===== config.mk =====
export PLATFORM = ihp-sg13g2
export DESIGN_NAME = usb_line_monitor
export DESIGN_NICKNAME = d
export VERILOG_FILES = /design/src/rtl/usb_line_monitor_pkg.sv /design/src/rtl/usb_run_counter.sv /design/src/rtl/usb_line_monitor.sv
export SDC_FILE = /design/constraint.sdc
export NUM_CORES = 1
export LEC_CHECK = 0
export ABC_AREA = 1
export BUFFER_PORTS_ARGS = -buffer_cell sg13g2_buf_2
export CORE_MARGIN = 30
export CORE_UTILIZATION = 53
export CTS_CLUSTER_SIZE = 7
export DETAILED_ROUTE_END_ITERATION = 6
export PLACE_DENSITY = 0.86
export SETUP_SLACK_MARGIN = 0.1
export SYNTH_ARGS = -nofsm -noshare
export SYNTH_HDL_FRONTEND = slang
export SYNTH_SLANG_ARGS = --single-unit

===== constraint.sdc =====
create_clock -name clk -period 1.94 [get_ports clk]
set_input_delay 0.291 -clock clk [delete_from_list [all_inputs] [get_ports clk]]
set_output_delay 0.291 -clock clk [all_outputs]
set_load 0.01 [all_outputs]

===== src/rtl/usb_line_monitor_pkg.sv =====
// rtl/usb_line_monitor_pkg.sv - USB line-state and link-state types shared with the device core
package usb_line_monitor_pkg;

  typedef enum logic [1:0] {
    DP_SE0 = 2'b00,
    DP_J   = 2'b01,
    DP_K   = 2'b10,
    DP_SE1 = 2'b11
  } d_port_t;

  typedef enum logic [1:0] {
    LS_ACTIVE    = 2'b00,
    LS_BUS_RESET = 2'b01,
    LS_SUSPENDED = 2'b10
  } usb_link_state_t;

  function automatic int max3(input int a, input int b, input int c);
    int m;
    m = (a > b) ? a : b;
    return (m > c) ? m : c;
  endfunction

endpackage


===== src/rtl/usb_run_counter.sv =====
// rtl/usb_run_counter.sv - saturating run-length counter over consecutive identical line states
module usb_run_counter
  import usb_line_monitor_pkg::*;
#(
  parameter int CNT_W = 8
) (
  input  logic             clk,
  input  logic             reset_ni,
  input  d_port_t          line_state,
  output logic [CNT_W-1:0] run_next,
  output logic [CNT_W-1:0] run
);

  localparam logic [CNT_W-1:0] RUN_MAX = '1;

  d_port_t          r_ls_q;
  logic [CNT_W-1:0] r_run;

  // Saturation keeps a long run from wrapping back through a threshold.
  always_comb begin
    if (line_state != r_ls_q) begin
      run_next = CNT_W'(1);
    end else if (r_run == RUN_MAX) begin
      run_next = RUN_MAX;
    end else begin
      run_next = r_run + CNT_W'(1);
    end
  end

  always_ff @(posedge clk or negedge reset_ni) begin
    if (!reset_ni) begin
      r_ls_q <= DP_J;
      r_run  <= '0;
    end else begin
      r_ls_q <= line_state;
      r_run  <= run_next;
    end
  end

  assign run = r_run;

endmodule


===== src/rtl/usb_line_monitor.sv =====
// rtl/usb_line_monitor.sv - bus reset / suspend / resume link-state monitor
// USB_LINE_MONITOR_RESUME_EN: timed K-run resume with resume_o pulse; otherwise any K/SE1 wakes.
module usb_line_monitor
  import usb_line_monitor_pkg::*;
#(
  parameter int RESET_CYCLES   = 60,
  parameter int SUSPEND_CYCLES = 72000,
  parameter int RESUME_CYCLES  = 240
) (
  input  logic    clk,
  input  logic    reset_ni,
  input  d_port_t line_state,
  output logic    reset_o,
  output logic    bus_reset_o,
  output logic    suspend_o,
  output logic    resume_o
);

  localparam int CNT_W = $clog2(max3(RESET_CYCLES, SUSPEND_CYCLES, RESUME_CYCLES) + 1);
  localparam logic [CNT_W-1:0] RESET_THR   = CNT_W'(RESET_CYCLES);
  localparam logic [CNT_W-1:0] SUSPEND_THR = CNT_W'(SUSPEND_CYCLES);
`ifdef USB_LINE_MONITOR_RESUME_EN
  localparam logic [CNT_W-1:0] RESUME_THR  = CNT_W'(RESUME_CYCLES);
`endif

  logic [CNT_W-1:0] w_run_next;
  logic [CNT_W-1:0] w_run_unused;
  logic             w_se0_hit;
  logic             w_reset_evt;
  usb_link_state_t  w_state_next;
  usb_link_state_t  r_state;
  logic             r_reset;
  logic             r_bus_reset;
  logic             r_suspend;
`ifdef USB_LINE_MONITOR_RESUME_EN
  logic             w_resume_evt;
  logic             r_resume;
`endif

  usb_run_counter #(
    .CNT_W(CNT_W)
  ) u_run_counter (
    .clk       (clk),
    .reset_ni  (reset_ni),
    .line_state(line_state),
    .run_next  (w_run_next),
    .run       (w_run_unused)
  );

  assign w_se0_hit = (line_state == DP_SE0) && (w_run_next == RESET_THR);

  always_ff @(posedge clk or negedge reset_ni) begin
    if (!reset_ni) begin
      r_state <= LS_ACTIVE;
    end else begin
      r_state <= w_state_next;
    end
  end

  // Each event moves to a state where the same run cannot re-fire it.
  always_comb begin
    w_state_next = r_state;
    w_reset_evt  = 1'b0;
`ifdef USB_LINE_MONITOR_RESUME_EN
    w_resume_evt = 1'b0;
`endif
    case (r_state)
      LS_ACTIVE: begin
        if (w_se0_hit) begin
          w_state_next = LS_BUS_RESET;
          w_reset_evt  = 1'b1;
        end else if ((line_state == DP_J) && (w_run_next == SUSPEND_THR)) begin
          w_state_next = LS_SUSPENDED;
        end
      end
      LS_BUS_RESET: begin
        if (line_state != DP_SE0) begin
          w_state_next = LS_ACTIVE;
        end
      end
      LS_SUSPENDED: begin
        if (w_se0_hit) begin
          w_state_next = LS_BUS_RESET;
          w_reset_evt  = 1'b1;
`ifdef USB_LINE_MONITOR_RESUME_EN
        end else if ((line_state == DP_K) && (w_run_next == RESUME_THR)) begin
          w_state_next = LS_ACTIVE;
          w_resume_evt = 1'b1;
`else
        end else if ((line_state == DP_K) || (line_state == DP_SE1)) begin
          w_state_next = LS_ACTIVE;
`endif
        end
      end
      default: w_state_next = LS_ACTIVE;
    endcase
  end

  always_ff @(posedge clk or negedge reset_ni) begin
    if (!reset_ni) begin
      r_reset     <= 1'b0;
      r_bus_reset <= 1'b0;
      r_suspend   <= 1'b0;
`ifdef USB_LINE_MONITOR_RESUME_EN
      r_resume    <= 1'b0;
`endif
    end else begin
      r_reset     <= w_reset_evt;
      r_bus_reset <= (w_state_next == LS_BUS_RESET);
      r_suspend   <= (w_state_next == LS_SUSPENDED);
`ifdef USB_LINE_MONITOR_RESUME_EN
      r_resume    <= w_resume_evt;
`endif
    end
  end

  assign reset_o     = r_reset;
  assign bus_reset_o = r_bus_reset;
  assign suspend_o   = r_suspend;
`ifdef USB_LINE_MONITOR_RESUME_EN
  assign resume_o    = r_resume;
`else
  assign resume_o    = 1'b0;
`endif

endmodule


==> results of run 1 <==
[power by group through the flow]
stage	Sequential, mW	Clock, mW	Combinational (mW)
4_1_cts	0.618	0.161	0.0469
5_1_grt	0.617	0.176	0.0531
3_5_place_dp	0.632	0	0.0409
2_1_floorplan	0.631	0	0.0258
6_report	0.618	0.157	0.0491
3_3_place_gp	0.631	0	0.0400
[what timing repair did]
action                     4_1_cts  5_1_grt
pin swaps                       17       15
gates cloned                     0        0
setup endpoints to repair        3        7
setup buffers                   20        1
resized for setup               15        6
[layout by cell type, fill, tap and decap left out, drive strengths merged, types with 2 or more instances in the layout]
cell,count
a21oi,18
buf,45
dfrbpq,22
inv,23
nand2,24
nand2b,8
nand3,9
nand4,5
nor2,19
nor2b,3
nor3,7
o21ai,2
xnor2,8
xor2,2
[logic make-up after synthesis]
| group | share of synthesized area [%] |
|---|---|
| simple gates | 29.86 |
| compound gates | 8.201 |
| buf+inv | 7.962 |
| xor+xnor | 6.369 |
| flops | 47.29 |
| other cells | 0.3185 |
[sequential cells by signal, summed over array words and instances, names as in the netlist]
name	count
reset_o	1
u_run_counter.run	17
r_state	2
u_run_counter.r_ls_q	2
[through the flow]
stage / utilization [%] / std cells / cell area [µm²] / hold WS (ns) / TNS (ns)
CTS: 63.06 / 198 / 2645 / 0.1881 / 0
finish: 63.71 / 199 / 2673 / 0.1972 / 0
global route: 63.71 / 199 / 2673 / 0.1738 / -0.09236
floorplan: - / 157 / 2283 / 0.3133 / 0
detailed placement: 56.27 / 170 / 2361 / 0.3311 / 0
global placement: 56.27 / 170 / 2361 / 0.3274 / 0
[cell type report]
class,count,area (µm²),area share [%]
clock buffers,6,52.62,1.969
clock inverters,2,10.89,0.4073
inverters,21,117.9,4.413
multi-input cells,108,1063,39.78
flip-flops and latches,22,1081,40.46
tie cells,1,7.258,0.2716
repair buffers,39,339.3,12.70
[final timing paths]
kind / cells past startpoint / slack [ns] / start / endpoint
min: 1 / 0.20 / line_state[1] / u_run_counter.r_ls_q[1]
min reg2reg: 2 / 0.36 / r_state[1] / r_state[1]
max in group asynchronous: 2 / 1.32 / reset_ni / u_run_counter.run[16]
max: 20 / 0.03 / u_run_counter.run[1] / r_state[1]
min in group asynchronous: 1 / 0.32 / reset_ni / u_run_counter.run[5]
max reg2reg: 20 / 0.03 / u_run_counter.run[1] / r_state[1]
[metal layers]
metal | wire length (µm) | part of all wire, % | up-vias | track usage [%]
Metal2 | 2400 | 53 | 554 | 11.61
Metal4 | 553 | 12 | 4 | 0.3518
Metal5 | 33 | 0.72 | - | 0
Metal1 | - | - | 601 | -
Metal3 | 1571 | 34 | 90 | 5.061
==> results.ini, run 1 <==
[outcome]
status = finished clean

[synth]
synthCells = 157
yosysTopAreaCell = dfrbpq_1
ys_top_cells_by_count = 22 x dfrbpq_1, 21 x inv_1, 21 x nand2_1, 18 x nor2_1, 17 x a21oi_1
synth_most_common_cell = dfrbpq_1
yosys-top-cells-area = dfrbpq_1 47%, a21oi_1 6.8%, nand2_1 6.7%, nor2_1 5.7%, xnor2_1 5.1%
synth_top_area_share_pct = 47.29
synth.yosys.seq_area_share_pct = 47.29
synth_nets = 161
synth.avg_cell_area_um2 = 14.52
syn_area_mm2 = 0.002279
synth_seq_cells = 22
yosys_warnings = 1
ys.flop_type = dfrbpq_1
netlist-cell-type-count = 24

[floorplan]
dieArea_mm2 = 0.01577
tap_cells = 0
core_area_mm2 = 0.004195
die_h_um = 125.6
die_w_um = 125.6
initial_core_util_pct = 54.33
ios = 8
row_count = 17

[clock_tree]
cts.reportedPaths.clkPinSlew_ns = 0.07
root_buffer = buf_2
cts_tree = built
cts_made_buffers = 5
clock_latency_ns = 0.21
ctsHoldBuffers = 0
clockBufferDepth = 2
htree_levels = 2
cts_sinks = 22

[global_routing]
grt_usage_pct = 4.047
global_route.overflow_total = 0
antenna_found_initial = 0
grt_pass1_wl_mm = 7.142
grt_max_degree = 9
grt_pass1_vias = 1187

[finish]
fillers = 183
nets = 202
drive_above_1_share_pct = 20.10
diodes = 0
syn_to_final_growth_pct = 17.28

[power_and_ir_drop]
clock_power_share_pct = 19.0
p_switching_mw = 0.1317
powerDensity_mw_per_mm2 = 308.5
finalPower_mw = 0.8245
intPower_mw = 0.6927
combPwrFrac_pct = 6.0
seqPwrFrac_pct = 75.0
power.leakage_nw = 114.3
ir_worst_vdd_v = 0.001614
switching_share_pct = 15.97

[drt]
vias = 1249
remaining_drc_errors = 0
antenna_left = 0
wl_mm = 4.557
drt_iter0_markers = 118
avgRoutedWirePerCell_um = 22.90
dr.pass1.iters = 4
drt-vias-per-instance = 6.276

[placement]
dp_worst_setup_slack_ns = 0.02928
dp_hpwl_mm = 3.105
port_buffers = 6
gp_congestion = 0.4750

[setup_path]
worst-path-buf-inv = 9
cp.arrival_ns = 2.00
crit_required_ns = 2.03
critPathMaxFanout = 2
end_kind = register
cp_cell_sequence = nand2_2 > nor3_2 > nand4_1 > buf_1 > buf_1 > buf_1 > buf_1 > buf_1 > buf_1 > buf_1 > buf_2 > inv_1 > a21oi_2 > nor2_2 > nand4_1 > a21oi_2 > nand2_1 > nor2_1 > nand3_1 > a21oi_1
start_kind = register
critical_path.most_common_cell = buf_1
critical-path-max-stage-delay_ns = 0.20
cpMaxStageDelayCell = dfrbpq_2
path_class = reg -> reg
critPathTopFamily = simple AND/OR/NAND/NOR gates

[timing]
hold_viol = 0
fanout_violations = 0
slew_viol_final = 0
fin_crit_ns = 1.912
clock_skew_ns = 0.01249
setup_violations = 0
slew_headroom_pct = 91.12
setup_ws_ns = 0.02821
fmax_ghz = 0.5231
rsz0062_at_grt = true
period_share_pct = 98.55
worst_slew_pin_slew_ns = 0.2228

[flow_run]
cap_violations = 0

[hold_path]
hold_class = in -> reg

No activity file was read; power rests on OpenSTA's default activity.
==> inputs of run 2 (changes only) <==
--- a/config.mk
+++ b/config.mk
@@ -11,6 +11,7 @@
 export CORE_UTILIZATION = 53
 export CTS_CLUSTER_SIZE = 7
 export DETAILED_ROUTE_END_ITERATION = 6
+export MAX_ROUTING_LAYER = Metal4
 export PLACE_DENSITY = 0.86
 export SETUP_SLACK_MARGIN = 0.1
 export SYNTH_ARGS = -nofsm -noshare
==> run 2 against run 1 <==
Against the previous run:
- clock power about the same
- first-iteration DRC count increased by 1.7%
- worst setup slack improved by 0.016 ns
- critical path type unchanged
- largest power group unchanged
- highest routed layer is now Metal4
==> results.ini, run 2 (synthesized netlist as in run 1, its figures left out) <==
[clock_tree]
cts_sinks = 22  ; unchanged
root_buffer = buf_2  ; unchanged
cts.reportedPaths.clkPinSlew_ns = 0.07  ; about the same
cts_tree = built  ; unchanged
htree_levels = 2  ; unchanged
clock_latency_ns = 0.21  ; about the same
ctsHoldBuffers = 0  ; unchanged
clockBufferDepth = 2  ; unchanged
cts_made_buffers = 5  ; unchanged

[global_routing]
grt_pass1_wl_mm = 7.178  ; was 7.142 mm
grt_pass1_vias = 1194  ; was 1187
antenna_found_initial = 0  ; unchanged
global_route.overflow_total = 0  ; unchanged
grt_usage_pct = 5.637  ; was 4.047%
grt_max_degree = 9  ; unchanged

[timing]
slew_viol_final = 0  ; unchanged
final.setup.tns_ns = 0  ; unchanged
rsz0062_at_grt = true  ; unchanged
hold_slack_ns = 0.1967  ; was 0.1972 ns
fin_crit_ns = 1.896  ; was 1.912 ns
slew_headroom_pct = 91.17  ; was 91.12%
worst_slew_pin_slew_ns = 0.2213  ; was 0.2228 ns
clock_skew_ns = 0.01278  ; was 0.01249 ns
period_share_pct = 97.73  ; was 98.55%
setup_violations = 0  ; unchanged
fmax_ghz = 0.5274  ; was 0.5231 GHz
hold_viol = 0  ; unchanged
fanout_violations = 0  ; unchanged

[hold_path]
hold_end = u_run_counter.r_ls_q[1]  ; unchanged
min_from = line_state[1]  ; unchanged
hold_class = in -> reg  ; unchanged
hold_depth = 1  ; unchanged

[placement]
dp_hpwl_mm = 3.105  ; unchanged
gp_congestion = 0.5969  ; was 0.4750
port_buffers = 6  ; unchanged

[setup_path]
end_kind = register  ; unchanged
critical_path.most_common_cell = buf_1  ; unchanged
cpMaxStageDelayCell = dfrbpq_2  ; unchanged
crit_required_ns = 2.03  ; about the same
cp_cell_sequence = nand2_2 > nor3_2 > nand4_1 > buf_1 > buf_1 > buf_1 > buf_1 > buf_1 > buf_1 > buf_1 > buf_2 > inv_1 > a21oi_2 > nor2_2 > nand4_1 > a21oi_2 > nand2_1 > nor2_1 > nand3_1 > a21oi_1  ; unchanged
cp.arrival_ns = 1.99  ; was 2.00 ns
critical-path-max-stage-delay_ns = 0.20  ; about the same
r2r_slack_ns = 0.04  ; was 0.03 ns
start_kind = register  ; unchanged
ff2ff_path_depth = 20  ; unchanged
worst-path-buf-inv = 9  ; unchanged
crit_cells = 20  ; unchanged
path_class = reg -> reg  ; unchanged
r2r_start = u_run_counter.run[1]  ; unchanged
critPathMaxFanout = 2  ; unchanged
critPathTopFamily = simple AND/OR/NAND/NOR gates  ; unchanged
reg2reg_to = r_state[1]  ; unchanged

[drt]
dr.pass1.iters = 4  ; unchanged
drt-vias-per-instance = 6.327  ; was 6.276
avgRoutedWirePerCell_um = 22.92  ; was 22.90 µm
antenna_left = 0  ; unchanged
drt_iter0_markers = 120  ; was 118
vias = 1259  ; was 1249
remaining_drc_errors = 0  ; unchanged
wl_mm = 4.561  ; was 4.557 mm

[floorplan]
die_w_um = 125.6  ; unchanged
initial_core_util_pct = 54.33  ; unchanged
core_area_mm2 = 0.004195  ; unchanged
ios = 8  ; unchanged
die_h_um = 125.6  ; unchanged
row_count = 17  ; unchanged
dieArea_mm2 = 0.01577  ; unchanged
tap_cells = 0  ; unchanged

[finish]
drive_above_1_share_pct = 20.10  ; unchanged
nets = 202  ; unchanged
final_cell_mix = 28 x buf_1, 21 x inv_1, 20 x dfrbpq_1, 18 x nand2_1, 16 x nor2_1  ; unchanged
diodes = 0  ; unchanged
syn_to_final_growth_pct = 17.28  ; unchanged
layout_commonest_cell = buf_1  ; unchanged
largest_register_ff_count = 17  ; unchanged
fillers = 183  ; unchanged

[outcome]
status = finished clean  ; unchanged

[power_and_ir_drop]
seqPwrFrac_pct = 75.0  ; about the same
powerDensity_mw_per_mm2 = 308.6  ; was 308.5 mW/mm²
p_switching_mw = 0.1319  ; was 0.1317 mW
clock_power_share_pct = 19.1  ; was 19.0%
switching_share_pct = 16.00  ; was 15.97%
combPwrFrac_pct = 5.9  ; was 6.0%
power.leakage_nw = 114.3  ; unchanged
ir_worst_vdd_v = 0.001616  ; was 0.001614 V
intPower_mw = 0.6927  ; about the same

[flow_run]
cap_violations = 0  ; unchanged

[run 2: cell counts in the layout (fill, tap and decap cells not counted)]
No cell type changed its count.
[run 2: what timing repair did]
item | 4_1_cts | 5_1_grt
setup endpoints to repair | 3 | 8
setup buffers | 20 | 1
resized for setup | 15 | 6
cloned | 0 | 0
pin swaps | 17 | 16
[run 2: final cells by class]
cell class | instances | area (µm²) | share of cell area, %
multi-input cells | 108 | 1063 | 39.78
clock inverters | 2 | 10.89 | 0.4073
flip-flops and latches | 22 | 1081 | 40.46
inverters | 21 | 117.9 | 4.413
tie cells | 1 | 7.258 | 0.2716
repair buffers | 39 | 339.3 | 12.70
clock buffers | 6 | 52.62 | 1.969
[run 2: worst max-delay path by stage]
stage                    startpoint  slack [ns]         end
5_1_grt        u_run_counter.run[1]       -0.09  r_state[1]
3_5_place_dp   u_run_counter.run[0]        0.03  r_state[1]
6_report       u_run_counter.run[1]        0.04  r_state[1]
4_1_cts        u_run_counter.run[0]        0.07  r_state[1]
2_1_floorplan  u_run_counter.run[1]      0.0002  r_state[0]
3_3_place_gp   u_run_counter.run[1]        0.17  r_state[1]
[run 2: per-layer routing]
layer | routed length [µm] | global-route usage (%)
Metal2 | 2433 | 11.64
Metal3 | 1604 | 5.084
Metal4 | 523 | 0.3518
Metal5 | 0 | -
[run 2: power groups by stage]
stage          Sequential, mW  Combinational [mW]  Clock (mW)
2_1_floorplan           0.631              0.0258           0
3_3_place_gp            0.631              0.0400           0
3_5_place_dp            0.632              0.0409           0
4_1_cts                 0.618              0.0469       0.161
5_1_grt                 0.617              0.0531       0.176
6_report                0.618              0.0491       0.157
[run 2: metrics by stage]
stage          util, %  instances  worst slack, ns  cell area (µm²)  total power [mW]
3_3_place_gp     56.27        170           0.1666             2361            0.6705
2_1_floorplan        -        157        0.0001820             2283            0.6565
4_1_cts          63.06        198          0.06956             2645            0.8259
5_1_grt          63.71        199         -0.08504             2673            0.8467
3_5_place_dp     56.27        170          0.02928             2361            0.6725
6_report         63.71        199          0.04405             2673            0.8247
